File: src/rtl/bist_pkg.sv
// Shared definitions for the multi-chain BIST sequencer: state encodings and
// the counter-width helper used to size the shift and capture counters.
package bist_pkg;

    localparam logic [2:0] ST_IDLE  = 3'd0;
    localparam logic [2:0] ST_RST   = 3'd1;
    localparam logic [2:0] ST_GEN   = 3'd2;
    localparam logic [2:0] ST_SHIFT = 3'd3;
    localparam logic [2:0] ST_CAP   = 3'd4;
    localparam logic [2:0] ST_SIG   = 3'd5;
    localparam logic [2:0] ST_CMP   = 3'd6;
    localparam logic [2:0] ST_DONE  = 3'd7;

    typedef enum logic [2:0] {
        S_IDLE  = ST_IDLE,
        S_RST   = ST_RST,
        S_GEN   = ST_GEN,
        S_SHIFT = ST_SHIFT,
        S_CAP   = ST_CAP,
        S_SIG   = ST_SIG,
        S_CMP   = ST_CMP,
        S_DONE  = ST_DONE
    } state_e;

    // Bits needed to count from 0 up to and including n (never less than 1).
    function automatic int cnt_width(input int n);
        return (n < 1) ? 1 : $clog2(n + 1);
    endfunction

endpackage

File: src/rtl/bist_counter.sv
// Up-counter with synchronous clear, enable and a terminal-count flag that
// is high while the count equals last_i. Saturates at all-ones.
module bist_counter #(
    parameter int WIDTH = 4
) (
    input  logic             clk_i,
    input  logic             rst_i,
    input  logic             clr_i,
    input  logic             en_i,
    input  logic [WIDTH-1:0] last_i,
    output logic [WIDTH-1:0] cnt_o,
    output logic             tc_o
);

    localparam logic [WIDTH-1:0] CNT_MAX = {WIDTH{1'b1}};

    logic [WIDTH-1:0] cnt_q;
    logic [WIDTH-1:0] cnt_d;

    // Next count: clear wins over enable; hold once the counter is saturated.
    always_comb begin
        cnt_d = cnt_q;
        if (clr_i) begin
            cnt_d = {WIDTH{1'b0}};
        end else if (en_i && (cnt_q != CNT_MAX)) begin
            cnt_d = cnt_q + WIDTH'(1);
        end else begin
            cnt_d = cnt_q;
        end
    end

    // Count register with asynchronous reset.
    always_ff @(posedge clk_i or posedge rst_i) begin
        if (rst_i) begin
            cnt_q <= {WIDTH{1'b0}};
        end else begin
            cnt_q <= cnt_d;
        end
    end

    assign cnt_o = cnt_q;
    assign tc_o  = (cnt_q == last_i);

endmodule

File: src/rtl/bist_multichain_seq.sv
// Multi-chain BIST sequencer: runs a programmable number of
// GEN/SHIFT/CAPTURE/SIG rounds over the enabled scan chains, then compares
// the MISR signature against a golden value. Outputs are Moore-decoded
// from the registered state and the chain mask sampled at start.
module bist_multichain_seq
    import bist_pkg::*;
#(
    parameter int SHIFT_SIZE     = 8,
    parameter int CAPTURE_CYCLES = 1,
    parameter int NUM_CHAINS     = 4,
    parameter int ROUND_W        = 16,
    parameter int SIG_W          = 16
) (
    input  logic                  clk,
    input  logic                  rstIn,
    input  logic                  start,
    input  logic                  abort,
    input  logic [ROUND_W-1:0]    num_rounds,
    input  logic [NUM_CHAINS-1:0] chain_en,
    input  logic [SIG_W-1:0]      misr_sig,
    input  logic [SIG_W-1:0]      golden_sig,
    output logic                  NbarT,
    output logic                  rstOut,
    output logic                  PRPG_En,
    output logic [NUM_CHAINS-1:0] SRSG_En,
    output logic [NUM_CHAINS-1:0] SISA_En,
    output logic                  MISR_En,
    output logic                  busy,
    output logic                  done,
    output logic                  pass,
    output logic [ROUND_W-1:0]    round_cnt
);

    localparam int SHIFT_W = cnt_width(SHIFT_SIZE);
    localparam int CAP_W   = cnt_width(CAPTURE_CYCLES);
    localparam logic [SHIFT_W-1:0] SHIFT_LAST = SHIFT_W'(SHIFT_SIZE - 1);
    localparam logic [CAP_W-1:0]   CAP_LAST   = CAP_W'(CAPTURE_CYCLES - 1);
    localparam logic [ROUND_W-1:0] ROUND_ONE  = ROUND_W'(1);

    state_e                state_q, state_d;
    logic [ROUND_W-1:0]    rounds_q, rounds_d;
    logic [NUM_CHAINS-1:0] mask_q, mask_d;
    logic                  pass_q, pass_d;

    logic sh_clr_s, sh_en_s, sh_tc_s;
    logic cap_clr_s, cap_en_s, cap_tc_s;
    logic rnd_clr_s, rnd_en_s, rnd_tc_s;
    logic [SHIFT_W-1:0] sh_cnt_unused_s;
    logic [CAP_W-1:0]   cap_cnt_unused_s;
    logic [ROUND_W-1:0] rnd_cnt_s;
    logic [ROUND_W-1:0] rnd_last_s;

    // The round counter's terminal value is the last round index of this run.
    assign rnd_last_s = rounds_q - ROUND_ONE;

    bist_counter #(.WIDTH(SHIFT_W)) u_shift_cnt (
        .clk_i (clk),
        .rst_i (rstIn),
        .clr_i (sh_clr_s),
        .en_i  (sh_en_s),
        .last_i(SHIFT_LAST),
        .cnt_o (sh_cnt_unused_s),
        .tc_o  (sh_tc_s)
    );

    bist_counter #(.WIDTH(CAP_W)) u_cap_cnt (
        .clk_i (clk),
        .rst_i (rstIn),
        .clr_i (cap_clr_s),
        .en_i  (cap_en_s),
        .last_i(CAP_LAST),
        .cnt_o (cap_cnt_unused_s),
        .tc_o  (cap_tc_s)
    );

    bist_counter #(.WIDTH(ROUND_W)) u_round_cnt (
        .clk_i (clk),
        .rst_i (rstIn),
        .clr_i (rnd_clr_s),
        .en_i  (rnd_en_s),
        .last_i(rnd_last_s),
        .cnt_o (rnd_cnt_s),
        .tc_o  (rnd_tc_s)
    );

    // State, sampled run configuration and compare result registers.
    always_ff @(posedge clk or posedge rstIn) begin
        if (rstIn) begin
            state_q  <= S_IDLE;
            rounds_q <= {ROUND_W{1'b0}};
            mask_q   <= {NUM_CHAINS{1'b0}};
            pass_q   <= 1'b0;
        end else begin
            state_q  <= state_d;
            rounds_q <= rounds_d;
            mask_q   <= mask_d;
            pass_q   <= pass_d;
        end
    end

    // Next-state logic and counter control; abort overrides everything.
    always_comb begin
        state_d   = state_q;
        rounds_d  = rounds_q;
        mask_d    = mask_q;
        pass_d    = pass_q;
        sh_clr_s  = 1'b0;
        sh_en_s   = 1'b0;
        cap_clr_s = 1'b0;
        cap_en_s  = 1'b0;
        rnd_clr_s = 1'b0;
        rnd_en_s  = 1'b0;
        if (abort && (state_q != S_IDLE)) begin
            state_d = S_IDLE;
            pass_d  = 1'b0;
        end else begin
            case (state_q)
                S_IDLE, S_DONE: begin
                    if (start) begin
                        pass_d = 1'b0;
                        if (chain_en == {NUM_CHAINS{1'b0}}) begin
                            state_d = S_DONE;
                        end else begin
                            rounds_d = (num_rounds == {ROUND_W{1'b0}}) ? ROUND_ONE : num_rounds;
                            mask_d   = chain_en;
                            state_d  = S_RST;
                        end
                    end else begin
                        state_d = state_q;
                    end
                end
                S_RST: begin
                    sh_clr_s  = 1'b1;
                    cap_clr_s = 1'b1;
                    rnd_clr_s = 1'b1;
                    state_d   = S_GEN;
                end
                S_GEN: begin
                    sh_clr_s  = 1'b1;
                    cap_clr_s = 1'b1;
                    state_d   = S_SHIFT;
                end
                S_SHIFT: begin
                    sh_en_s = 1'b1;
                    if (sh_tc_s) begin
                        state_d = S_CAP;
                    end else begin
                        state_d = S_SHIFT;
                    end
                end
                S_CAP: begin
                    cap_en_s = 1'b1;
                    if (cap_tc_s) begin
                        state_d = S_SIG;
                    end else begin
                        state_d = S_CAP;
                    end
                end
                S_SIG: begin
                    rnd_en_s = 1'b1;
                    if (rnd_tc_s) begin
                        state_d = S_CMP;
                    end else begin
                        state_d = S_GEN;
                    end
                end
                S_CMP: begin
                    pass_d  = (misr_sig == golden_sig);
                    state_d = S_DONE;
                end
                default: begin
                    state_d = S_IDLE;
                end
            endcase
        end
    end

    // Moore output decode from the registered state and sampled chain mask.
    always_comb begin
        NbarT   = 1'b0;
        rstOut  = 1'b0;
        PRPG_En = 1'b0;
        SRSG_En = {NUM_CHAINS{1'b0}};
        SISA_En = {NUM_CHAINS{1'b0}};
        MISR_En = 1'b0;
        busy    = 1'b1;
        done    = 1'b0;
        case (state_q)
            S_IDLE: begin
                busy = 1'b0;
            end
            S_RST: begin
                rstOut = 1'b1;
                NbarT  = 1'b1;
            end
            S_GEN: begin
                PRPG_En = 1'b1;
            end
            S_SHIFT: begin
                NbarT   = 1'b1;
                SRSG_En = mask_q;
                SISA_En = mask_q;
            end
            S_CAP: begin
                NbarT = 1'b0;
            end
            S_SIG: begin
                MISR_En = 1'b1;
            end
            S_CMP: begin
                busy = 1'b1;
            end
            S_DONE: begin
                busy = 1'b0;
                done = 1'b1;
            end
            default: begin
                busy = 1'b0;
            end
        endcase
    end

    assign pass      = pass_q;
    assign round_cnt = rnd_cnt_s;

endmodule

File: config.mk
export PLATFORM = ihp-sg13g2
export DESIGN_NAME = bist_multichain_seq
export DESIGN_NICKNAME = d
export VERILOG_FILES = /design/src/rtl/bist_pkg.sv /design/src/rtl/bist_counter.sv /design/src/rtl/bist_multichain_seq.sv
export SDC_FILE = /design/constraint.sdc
export NUM_CORES = 1
export LEC_CHECK = 0
export ABC_AREA = 1
export BUFFER_PORTS_ARGS = -buffer_cell sg13g2_buf_2
export CAP_MARGIN = 10
export CORE_ASPECT_RATIO = 0.5
export CORE_UTILIZATION = 35
export DETAILED_ROUTE_END_ITERATION = 7
export PLACE_DENSITY = 0.62
export SLEW_MARGIN = 25
export SYNTH_ARGS = -nofsm -noshare
export SYNTH_HDL_FRONTEND = slang
export SYNTH_SLANG_ARGS = --single-unit
export TNS_END_PERCENT = 100
File: constraint.sdc
create_clock -name clk -period 2.75 [get_ports clk]
set_clock_uncertainty 0.2 [all_clocks]
set_input_delay 0.4125 -clock clk [delete_from_list [all_inputs] [get_ports clk]]
set_output_delay 0.4125 -clock clk [all_outputs]
set_load 0.02 [all_outputs]
# --- Yosys cells after proc, flatten, opt, wreduce, memory -nomap -nowiden ---
# Cells that the tools add are included.
totals:
  latchBits: 0
  output_inout_bits: 31
  memories: 0
  romBits: 0
  inputBits: 56
  elab_cells: 76
  mem_bits_rw: 0
  register_bits: 45
op_classes:
  mul: 0
  n_eq_ne: 13
  bitwise_logic: 3
  reduce_logical: 17
  n_div: 0
  mux: 32
  n_shift: 0
  order_cmp: 0
  n_addsub: 4
op_table:
  columns: ["cell", "n"]
  rows:
  - ["16-bit two-way mux", 3]
  - ["16-bit equality test", 2]
  - ["3-bit one-hot mux with 7 select lines", 1]
  - ["1-bit two-way mux", 19]
  - ["16-bit by 1-bit adder with 16-bit output (second input constant)", 1]
  - ["16-bit logical NOT", 1]
  - ["16-bit != test (second input constant)", 1]
  - ["16-bit by 1-bit subtractor with 16-bit output (second input constant)", 1]
  - ["3-bit two-way mux", 5]
  - ["3-bit equality test (second input constant)", 4]
  - ["4-bit two-way mux", 3]
  - ["3-bit by 2-bit equality test with 1-bit output (second input constant)", 2]
  - ["2-bit nonzero test", 3]
  - ["3-bit nonzero test", 2]
  - ["2-bit OR reduction", 3]
  - ["4-bit by 1-bit adder with 4-bit output (second input constant)", 1]
  - ["4-bit by 3-bit equality test with 1-bit output (second input constant)", 1]
  - ["1-bit logical AND", 4]
  - ["4-bit logical NOT", 1]
  - ["4-bit != test (second input constant)", 1]
  - ["4-bit AND reduction", 1]
  - ["3-bit by 1-bit equality test with 1-bit output (second input constant)", 1]
  - ["3-bit logical NOT", 1]
  - ["3-bit by 1-bit != test with 1-bit output (second input constant)", 1]
  - ["4 further kinds", 6]

# --- Logic depth before layout (Yosys ltp) ---
# Gate-level depths: netlist (run 1).
logic_depth:
  word_depth: 6
  mapped_depth: 19
  depth_no_buf: 19

# --- Modules after synthesis ---
# From an unflattened synthesis (run 1), not the netlist that was laid out.
unflattened:
  cells_unflattened: 387
  hier_area_um2: 5359.7
modules_own_cells:
  columns: ["module", "seq_area_each_um2", "area_each_um2", "cells_each", "instances"]
  rows:
  - ["bist_multichain_seq", 1175.7, 2812.2, 197, 1]
  - ["bist_counter at u_round_cnt", 783.8, 1988.6, 151, 1]
  - ["bist_counter at u_shift_cnt", 196.0, 475.4, 34, 1]
  - ["bist_counter at u_cap_cnt", 49.0, 83.5, 5, 1]

# --- Worst setup path after synthesis (run 1) ---
# OpenSTA, ideal clock, no wires.
synth_path:
  path_type: "register to register"
  from: "register u_round_cnt.cnt_q[1] (netlist: u_round_cnt.cnt_o[1])"
  to: "register u_round_cnt.cnt_q[7] (netlist: u_round_cnt.cnt_o[7])"
  n_path_buf: 0
  t_required_ns: 2.419
  t_arrival_ns: 1.557
  path_stages_with_launch: 14
  slack_ns: 0.861
  setup_ns: 0.131
  cell_sequence: "dfrbpq_1 nand4_1 nor2_1 nand3_1 inv_1 nand3_1 nor2_2 nand3_1 nor4_2 nand2_1 nand2_2 nor2_1 o21ai_1 a21oi_1"
synth_between:
  elab_chain_len: 3
  word_cells_on_any_way: 6
  classes_between: "1 x add/sub; 1 x eq/ne; 2 x mux; 2 x reduce/logical"
synth_lines:
  columns: ["item", "line_no", "rtl"]
  rows:
  - ["from (decl)", "bist_counter.sv:17", "logic [WIDTH-1:0] cnt_q;"]
  - ["from (signal assigned)", "bist_counter.sv:35", "cnt_q <= {WIDTH{1'b0}};"]
  - ["from (signal assigned)", "bist_counter.sv:37", "cnt_q <= cnt_d;"]
  - ["16-bit by 1-bit adder with 16-bit output / 16-bit != test (equally long branches)", "bist_counter.sv:26, bist_counter.sv:25", null]
  - ["16-bit two-way mux / 1-bit logical AND (equally long branches)", "bist_counter.sv:25", "end else if (en_i && (cnt_q != CNT_MAX)) begin"]
  - ["16-bit two-way mux / 2-bit nonzero test (equally long branches)", null, null]
# Several ways; a longest one is shown, not always the timed one. The select of a mux whose other input is x is not followed.
# A chain may end at the register's enable or synchronous reset.

# --- Worst setup path after layout (run 1) ---
layout_path:
  from: "register u_round_cnt.cnt_q[1] (netlist: u_round_cnt.cnt_o[1])"
  to: "register u_round_cnt.cnt_q[8] (netlist: u_round_cnt.cnt_o[8])"
# Same word-level chain as after synthesis.

==> impl_metrics.yaml, run 1 <==
grt:
  grt_max_degree: 9
  grt_pass1_wl_um: 16600
  antenna_found_initial: 0
  grt_usage: 0.0596
  grt_pass1_vias: 2763
  overflow: 0
synth:
  syn_area_um2: 5010
  synth_nets: 425
  muxShareOfSynthArea: 0.0145
  synthCells: 369
  synth.avg_cell_area_um2: 13.6
  synth_compound_area_frac: 0.0854
  synth_simple_gate_area_frac: 0.305
  synth_warnings: 1
  yosys_register_bits: 45
  synth-xor-area-share: 0.0869
  synth_comb_area_leader: "simple AND/OR/NAND/NOR gates"
  synth_cell_types: 23
  seq_area_frac_synth: 0.440
power_and_ir_drop:
  p_per_area_nw_per_um2: 374
  leakage_uw: 0.524
  peakVddDrop_uv: 6410
sta:
  tightest_slew_ns: 0.330
  fin_crit_sh: 0.768
  slew_violations: 0
  relSlewSlack: 0.868
  rsz0062_at_grt: "no"
  setup_viol: 0
  fanout_violations: 0
  finalHoldViolations: 0
  final.min_clock_period_ns: 2.11
  max_freq_mhz: 473
  setup_tns_ns: 0
final_layout:
  drive_above_1_share: 0.210
  final_util: 0.429
  fin_nets: 526
  antennaDiodeCount: 0
  syn_to_final_growth_pct: 20.4
place:
  globalplace.congestion: 0.590
  io_buffers: 86
  dp_hpwl_um: 8640
floorplan:
  coreArea_um2: 14100
  die_w_um: 204
  dieHeight_um: 120
  tap-cell-count: 0
  die_area_um2: 24400
  io_pins: 87
  start_util: 0.357
  rows: 22
routing:
  drtPass1Iterations: 4
  drt_iter0_drc: 58
  drt-total-wl_um: 10400
  routedWlPerCell_um: 22.0
  viasPerCell: 5.43
  vias: 2558
  wl_metal4_um: 101
  metal2Wirelength_um: 5300
  wl_metal3_um: 4980
  ant_nets: 0
  drc: 0
clocking:
  cts_tree: "done"
  clkLatencyLatePin_ns: 0.17
  hold_buffers: 0
  clockRootBuffer: "buf_8"
  post_cts.repair.setup_buffers: 0
  cts-resized-gates: 0
  clkTransAtPathRegs_ns: 0.03
  cts_buffer_depth: 2
  cts_buffers: 9
  htree_levels: 3
  cts_sinks: 45
worst_setup_path:
  path_class: "reg -> reg"
  cp_max_fo: 8
  arrival_ns: 1.97
  critical_path_required_ns: 2.61
  crit_path_start_kind: "flip-flop"
  endpoint_kind: "flip-flop"
worst_hold_path:
  hp-class: "reg -> reg"
flow_run:
  maxCapViolCount: 0
status:
  status: "finished, final reports clean"
==> registers in the layout (all words and copies together) (netlist names) <==
name	flops
u_round_cnt.cnt_o	16
mask_q	4
u_cap_cnt.cnt_o	1
pass	1
u_shift_cnt.cnt_o	4
rounds_q	16
state_q	3
==> synth_stat cells (all sizes together) <==
library cell | number | area [µm²]
xor2 | 9 | 131
o21ai | 13 | 118
a21oi | 32 | 296
nor3 | 26 | 236
nand2b | 2 | 18.1
nand2 | 61 | 446
inv | 48 | 261
nor4 | 8 | 98.0
dfrbpq | 45 | 2200
mux2 | 4 | 72.6
nand4 | 6 | 65.3
a221oi | 1 | 14.5
and2 | 1 | 9.07
nand3 | 21 | 191
nor2b | 7 | 63.5
nor2 | 55 | 403
buf | 9 | 81.6
xnor2 | 21 | 305
==> cells by family after synthesis <==
logic type | count (synthesis)
AO/OA/AOI/OAI | 46
XOR/XNOR | 30
buffers and inverters | 57
flip-flops | 45
multiplexers | 4
AND/OR/NAND/NOR | 187
==> per-stage QoR <==
step           cells  area (µm²)  hold slack, ns  power [µW]  setup slack (ns)
2_1_floorplan    369        5010          0.0692        1660             0.861
6_report         471        6030          0.0951        2250             0.638
3_5_place_dp     459        5810          0.0887        1850             0.659
5_1_grt          471        6030           0.113        2400             0.404
3_3_place_gp     459        5810          0.0814        1850             0.680
4_1_cts          471        6030          0.0983        2270             0.640
==> cell usage in the layout, fill, tap and decap left out, types with 21 or more instances in the layout <==
cell type  instances
buf_2             86
nand2_1           60
nor2_1            54
inv_1             51
dfrbpq_1          45
a21oi_1           31
nor3_1            26
nand3_1           21
xnor2_1           21
==> final cells by class <==
cell class	instances	area, µm²
clock inverters	3	16.3
fillers	899	8020
multi-input cells	267	2470
clock buffers	9	212
inverters	48	261
repair buffers	99	875
flip-flops and latches	45	2200
==> layer usage <==
metal,up-vias,GRT usage,part of all wire
Metal5,-,0,0
Metal4,0,0,0.0097
Metal3,17,0.103,0.48
Metal2,1107,0.140,0.51
Metal1,1434,-,-
==> worst paths after layout <==
path | start | depth (start not counted) | slack (ns) | end
min reg2reg | u_cap_cnt.cnt_o$_DFFE_PP0P_ | 2 | 0.1 | u_cap_cnt.cnt_o$_DFFE_PP0P_
min | u_cap_cnt.cnt_o$_DFFE_PP0P_ | 2 | 0.1 | u_cap_cnt.cnt_o$_DFFE_PP0P_
max reg2reg | u_round_cnt.cnt_o[1]$_DFFE_PP0P_ | 14 | 0.64 | u_round_cnt.cnt_o[8]$_DFFE_PP0P_
max in group asynchronous | rstIn | 4 | 1.39 | rounds_q[13]$_DFFE_PP0P_
max | u_round_cnt.cnt_o[1]$_DFFE_PP0P_ | 14 | 0.64 | u_round_cnt.cnt_o[8]$_DFFE_PP0P_
min in group asynchronous | rstIn | 2 | 0.43 | mask_q[1]$_DFFE_PP0P_
==> critical path, stage by stage (launching register included) <==
cell and delay [ns]:
dfrbpq_1 0.23, nand4_1 0.25, nor2_1 0.10, nand3_1 0.14, inv_1 0.05, nand3_1 0.12, nor2_2 0.12, nand3_1 0.14
nor4_2 0.19, nand2_1 0.10, nand2_2 0.11, nor2_1 0.09, nand3_1 0.05, nand2_1 0.05, nor2_1 0.05
==> where the power goes <==
part | internal (µW) | total (µW) | switching [µW]
combinational | 253 | 629 | 376
clock | 244 | 412 | 168
sequential | 1130 | 1210 | 82.5
total | 1630 | 2250 | 627
Note: power is estimated with default switching activity, not from simulation.
==> run 2: changes to the inputs <==
--- a/config.mk
+++ b/config.mk
@@ -11,7 +11,7 @@
 export CORE_ASPECT_RATIO = 0.5
 export CORE_UTILIZATION = 35
 export DETAILED_ROUTE_END_ITERATION = 7
-export PLACE_DENSITY = 0.62
+export PLACE_DENSITY = 0.64
 export SLEW_MARGIN = 25
 export SYNTH_ARGS = -nofsm -noshare
 export SYNTH_HDL_FRONTEND = slang
==> constraint.sdc (replaced) <==
create_clock -name clk -period 1.7 [get_ports clk]
set_clock_uncertainty 0.2 [all_clocks]
set_input_delay 0.255 -clock clk [delete_from_list [all_inputs] [get_ports clk]]
set_output_delay 0.255 -clock clk [all_outputs]
set_load 0.02 [all_outputs]
==> impl_metrics.yaml, run 2 (synthesized netlist as in run 1, its figures left out) <==
worst_setup_path:
  reg2reg_to: "u_round_cnt.cnt_o[13]$_DFFE_PP0P_"
  r2r_start: "u_round_cnt.cnt_o[2]$_DFFE_PP0P_"
  critical_path_required_ns: 1.55
  cp_max_fo: 6
  cpMaxStageDelayCell: "dfrbpq_2"
  arrival_ns: 1.65
  crit_family: "simple AND/OR/NAND/NOR gates"
  crit_top_cell: "nand3_1"
  reg2reg_depth: 13
  r2r_slack_ns: -0.1
  cp_cell_sequence: "nand4_1, nor2_1, nand3_1, inv_1, nand3_1, nor2_2, nand3_1, nor4_2, buf_1, a21oi_2, buf_1, a21oi_2, nor3_2"
  path_class: "reg -> reg"
  cpPeakStageDelay_ns: 0.19
  endpoint_kind: "flip-flop"
  crit_path_start_kind: "flip-flop"
  critPathBufInv: 3
sta:
  finalHoldViolations: 0
  rsz0062_at_grt: "yes"
  final.min_clock_period_ns: 1.80
  fin_crit_sh: 1.06
  max_freq_mhz: 556
  relSlewSlack: 0.864
  tightest_slew_ns: 0.342
  slew_violations: 0
  fin_hold_ws_ns: 0.0701
  fin_ws_ns: -0.0995
  setup_viol: 15
  fanout_violations: 0
status:
  failed_checks: "setup timing"
  status: "finished, violations left"
place:
  io_buffers: 86
  globalplace.congestion: 0.599
  dp_hpwl_um: 9010
final_layout:
  drive_above_1_share: 0.268
  nFillCells: 855
  syn_to_final_growth_pct: 32.5
  antennaDiodeCount: 0
  regArea_um2: 2210
  final_cell_mix: "buf_2 (94), buf_1 (62), nand2_1 (53)"
  multi_input_area_um2: 2600
  fin_nets: 585
  final_common_cell: "buf_2"
floorplan:
  coreArea_um2: 14100
  tap-cell-count: 0
  rows: 22
  dieHeight_um: 120
  start_util: 0.357
  io_pins: 87
  die_area_um2: 24400
  die_w_um: 204
routing:
  ant_nets: 0
  vias: 2790
  routedWlPerCell_um: 21.0
  drc: 0
  drtPass1Iterations: 4
  drt-total-wl_um: 11100
  viasPerCell: 5.26
  drt_iter0_drc: 108
grt:
  grt_usage: 0.0625
  overflow: 0
  grt_pass1_vias: 2894
  grt_pass1_wl_um: 17600
  antenna_found_initial: 0
  grt_max_degree: 9
worst_hold_path:
  min-delay-start: "num_rounds[13]"
  holdPathEnd: "rounds_q[13]$_DFFE_PP0P_"
  hold_path_depth: 3
  hp-class: "in -> reg"
clocking:
  htree_levels: 3
  cts_buffer_depth: 2
  cts_sinks: 45
  cts_tree: "done"
  clkTransAtPathRegs_ns: 0.03
  cts_buffers: 9
  hold_buffers: 0
  clockRootBuffer: "buf_8"
  clkLatencyLatePin_ns: 0.17
flow_run:
  maxCapViolCount: 0
power_and_ir_drop:
  total_power_uw: 3770
  leakage_uw: 0.499
  p_per_area_nw_per_um2: 567
  peakVddDrop_uv: 18700
-- run 2: cell count changes in the layout (fill, tap and decap cells not counted), sizes merged --
cell / change
buf: +59
-- run 2: what timing repair did --
item                                    in CTS  in global routing
resized for setup                            9                 19
setup buffers                               17                  3
endpoints found under the setup margin      16                 17
pin swaps                                    8                 13
-- run 2: power by group --
group	switching [µW]	internal [µW]
combinational	691	484
sequential	101	1830
clock	267	394
total	1060	2710
-- run 2: how the worst max path moves through the flow --
stage / startpoint / endpoint / slack, ns / cells past startpoint
3_3_place_gp: rounds_q[0]$_DFFE_PP0P_ / state_q[2]$_DFFE_PP0P_ / -0.06 / 15
2_1_floorplan: u_round_cnt.cnt_o[0]$_DFFE_PP0P_ / u_round_cnt.cnt_o[7]$_DFFE_PP0P_ / -0.16 / 13
3_5_place_dp: rounds_q[0]$_DFFE_PP0P_ / state_q[2]$_DFFE_PP0P_ / -0.11 / 12
6_report: u_round_cnt.cnt_o[2]$_DFFE_PP0P_ / u_round_cnt.cnt_o[13]$_DFFE_PP0P_ / -0.1 / 13
4_1_cts: u_round_cnt.cnt_o[3]$_DFFE_PP0P_ / u_round_cnt.cnt_o[5]$_DFFE_PP0P_ / -0.06 / 13
5_1_grt: u_round_cnt.cnt_o[2]$_DFFE_PP0P_ / u_round_cnt.cnt_o[1]$_DFFE_PP0P_ / -0.30 / 14
-- run 2: metal layers --
| metal | wire (µm) | vias up | global-route usage |
|---|---|---|---|
| Metal2 | 5870 | 1193 | 0.151 |
| Metal4 | 173 | 0 | 0 |
| Metal3 | 5100 | 36 | 0.105 |
| Metal5 | 0 | - | 0 |
| Metal1 | - | 1561 | - |
-- run 2: layout make-up --
cell class / count / area share
Timing Repair Buffer: 158 / 0.202
Clock inverter: 3 / 0.00246
Sequential cell: 45 / 0.333
Clock buffer: 9 / 0.0320
Inverter: 48 / 0.0393
Multi-Input combinational cell: 267 / 0.391
-- run 2: through the flow --
| stage | area, µm² | util | TNS [ns] | instances | worst slack [ns] |
|---|---|---|---|---|---|
| 5_1_grt | 6640 | 0.473 | -4.33 | 530 | -0.295 |
| 3_5_place_dp | 6150 | 0.438 | -0.893 | 499 | -0.110 |
| 3_3_place_gp | 6150 | 0.438 | -0.378 | 499 | -0.0556 |
| 4_1_cts | 6540 | 0.465 | -0.405 | 528 | -0.0626 |
| 2_1_floorplan | 5050 | - | -1.91 | 369 | -0.165 |
| 6_report | 6640 | 0.473 | -1.12 | 530 | -0.0995 |
-- run 2: worst register-to-register path, delay by kind of cell (launching register included) --
kind	cells	stage delay [ns]
simple gates	8	0.83
buf+inv	3	0.28
compound gates	2	0.18
flops	1	0.19
==> run 3: changes to the inputs <==
--- a/config.mk
+++ b/config.mk
@@ -8,7 +8,6 @@
 export ABC_AREA = 1
 export BUFFER_PORTS_ARGS = -buffer_cell sg13g2_buf_2
 export CAP_MARGIN = 10
-export CORE_ASPECT_RATIO = 0.5
 export CORE_UTILIZATION = 35
 export DETAILED_ROUTE_END_ITERATION = 7
 export PLACE_DENSITY = 0.64
==> impl_metrics.yaml, run 3 (synthesized netlist as in run 1, its figures left out) <==
sta:
  fin_crit_sh: 1.08
  finalHoldViolations: 0
  relSlewSlack: 0.879
  slew_violations: 0
  fin_hold_ws_ns: 0.0101
  rsz0062_at_grt: "yes"
  setup_viol: 16
  tightest_slew_ns: 0.304
  fanout_violations: 0
  final.min_clock_period_ns: 1.84
  fin_ws_ns: -0.138
  setup_tns_ns: -1.08
  max_freq_mhz: 544
floorplan:
  die_area_um2: 23900
  tap-cell-count: 0
  start_util: 0.359
  dieHeight_um: 155
  rows: 31
  io_pins: 87
  die_w_um: 155
  coreArea_um2: 13900
routing:
  drtPass1Iterations: 5
  ant_nets: 0
  vias: 2864
  wl_metal3_um: 5170
  top_layer: "Metal4"
  drc: 0
  routedWlPerCell_um: 21.4
  drt_iter0_drc: 128
  wl_metal4_um: 527
  viasPerCell: 5.32
  metal2Wirelength_um: 5820
  drt-total-wl_um: 11500
final_layout:
  fin_nets: 589
  antennaDiodeCount: 0
  drive_above_1_share: 0.303
  nFillCells: 840
  final_common_cell: "buf_2"
  final_cell_mix: "buf_2 (99), buf_1 (53), inv_1 (51), nand2_1 (51), dfrbpq_1 (41)"
  syn_to_final_growth_pct: 35.9
  final_util: 0.489
grt:
  grt_pass1_wl_um: 17700
  antenna_found_initial: 0
  overflow: 0
  grt_usage: 0.0650
  grt_pass1_vias: 2888
  grt_max_degree: 9
worst_setup_path:
  cpMaxStageDelayCell: "dfrbpq_1"
  crit_path_start_kind: "flip-flop"
  endpoint_kind: "flip-flop"
  r2r_start: "rounds_q[1]$_DFFE_PP0P_"
  cpPeakStageDelay_ns: 0.19
  path_class: "reg -> reg"
  cp_cell_sequence: "nor2_2, nand3_1, nor3_2, nand3_1, buf_4, buf_8, xnor2_1, xnor2_1, nand2_1, nor2_2, nand3_1, nor3_2, nand2_2, nand2_2, nand2_2, nand2_1"
  reg2reg_to: "state_q[2]$_DFFE_PP0P_"
  reg2reg_depth: 16
  critical_path_required_ns: 1.62
  cp_num_cells: 16
  arrival_ns: 1.76
  crit_family: "simple AND/OR/NAND/NOR gates"
  cp_max_fo: 5
  critPathBufInv: 2
  r2r_slack_ns: -0.14
worst_hold_path:
  holdPathEnd: "rounds_q[4]$_DFFE_PP0P_"
  hold_path_depth: 3
  hp-class: "in -> reg"
  min-delay-start: "num_rounds[4]"
place:
  globalplace.congestion: 0.591
  post-place-ws_ns: -0.161
  io_buffers: 86
  dp_hpwl_um: 9100
status:
  failed_checks: "setup timing"
  status: "finished, violations left"
clocking:
  clkTransAtPathRegs_ns: 0.05
  cts_buffers: 9
  htree_levels: 3
  clockRootBuffer: "buf_4"
  cts_sinks: 45
  cts_buffer_depth: 2
  clkLatencyLatePin_ns: 0.24
  cts_tree: "done"
power_and_ir_drop:
  leakage_uw: 0.482
  peakVddDrop_uv: 8970
  p_per_area_nw_per_um2: 533
flow_run:
  maxCapViolCount: 0
==> run 3: cell type report <==
class | instances | area, µm² | share of cell area
Multi-Input combinational cell | 267 | 2670 | 0.392
Sequential cell | 45 | 2210 | 0.325
Timing Repair Buffer | 162 | 1490 | 0.219
Inverter | 48 | 261 | 0.0383
Clock buffer | 13 | 160 | 0.0234
Clock inverter | 3 | 16.3 | 0.00240
==> run 3: what timing repair did <==
action	in CTS	in global routing
endpoints found under the setup margin	16	23
hold buffers	4	6
gates resized for setup	13	38
setup buffers	5	3
pin swaps	13	23
endpoints found under the hold margin	4	6
==> run 3: worst max path at each step <==
stage                                           startpoint                               end  slack [ns]
after global placement             rounds_q[0]$_DFFE_PP0P_            state_q[2]$_DFFE_PP0P_       -0.11
after CTS                          rounds_q[0]$_DFFE_PP0P_            state_q[2]$_DFFE_PP0P_       -0.11
after detailed placement           rounds_q[0]$_DFFE_PP0P_            state_q[2]$_DFFE_PP0P_       -0.16
after floorplan           u_round_cnt.cnt_o[0]$_DFFE_PP0P_  u_round_cnt.cnt_o[7]$_DFFE_PP0P_       -0.16
after global routing               rounds_q[1]$_DFFE_PP0P_            state_q[2]$_DFFE_PP0P_       -0.27
final                              rounds_q[1]$_DFFE_PP0P_            state_q[2]$_DFFE_PP0P_       -0.14
==> run 3: metal layers <==
metal / GRT usage / up-vias
Metal5: 0 / -
Metal4: 0 / 0
Metal3: 0.108 / 65
Metal2: 0.157 / 1236
Metal1: - / 1563
==> run 3: stage by stage <==
step | total power, µW | std cells | instance area [µm²]
5_1_grt | 3870 | 538 | 6810
6_report | 3630 | 538 | 6810
2_1_floorplan | 2700 | 369 | 5050
3_5_place_dp | 3090 | 505 | 6190
3_3_place_gp | 3070 | 505 | 6190
4_1_cts | 3590 | 530 | 6550
==> run 3: where the power goes <==
part,switching [µW],internal (µW)
clock network,254,226
registers,106,1820
logic,718,503
==> run 3: worst min-delay path, delay by kind of cell <==
kind / cells / cell delay, ns
AOI/OAI and AO/OA: 1 / 0.03
buffers and inverters: 1 / 0.06
and+or+nand+nor: 1 / 0.06
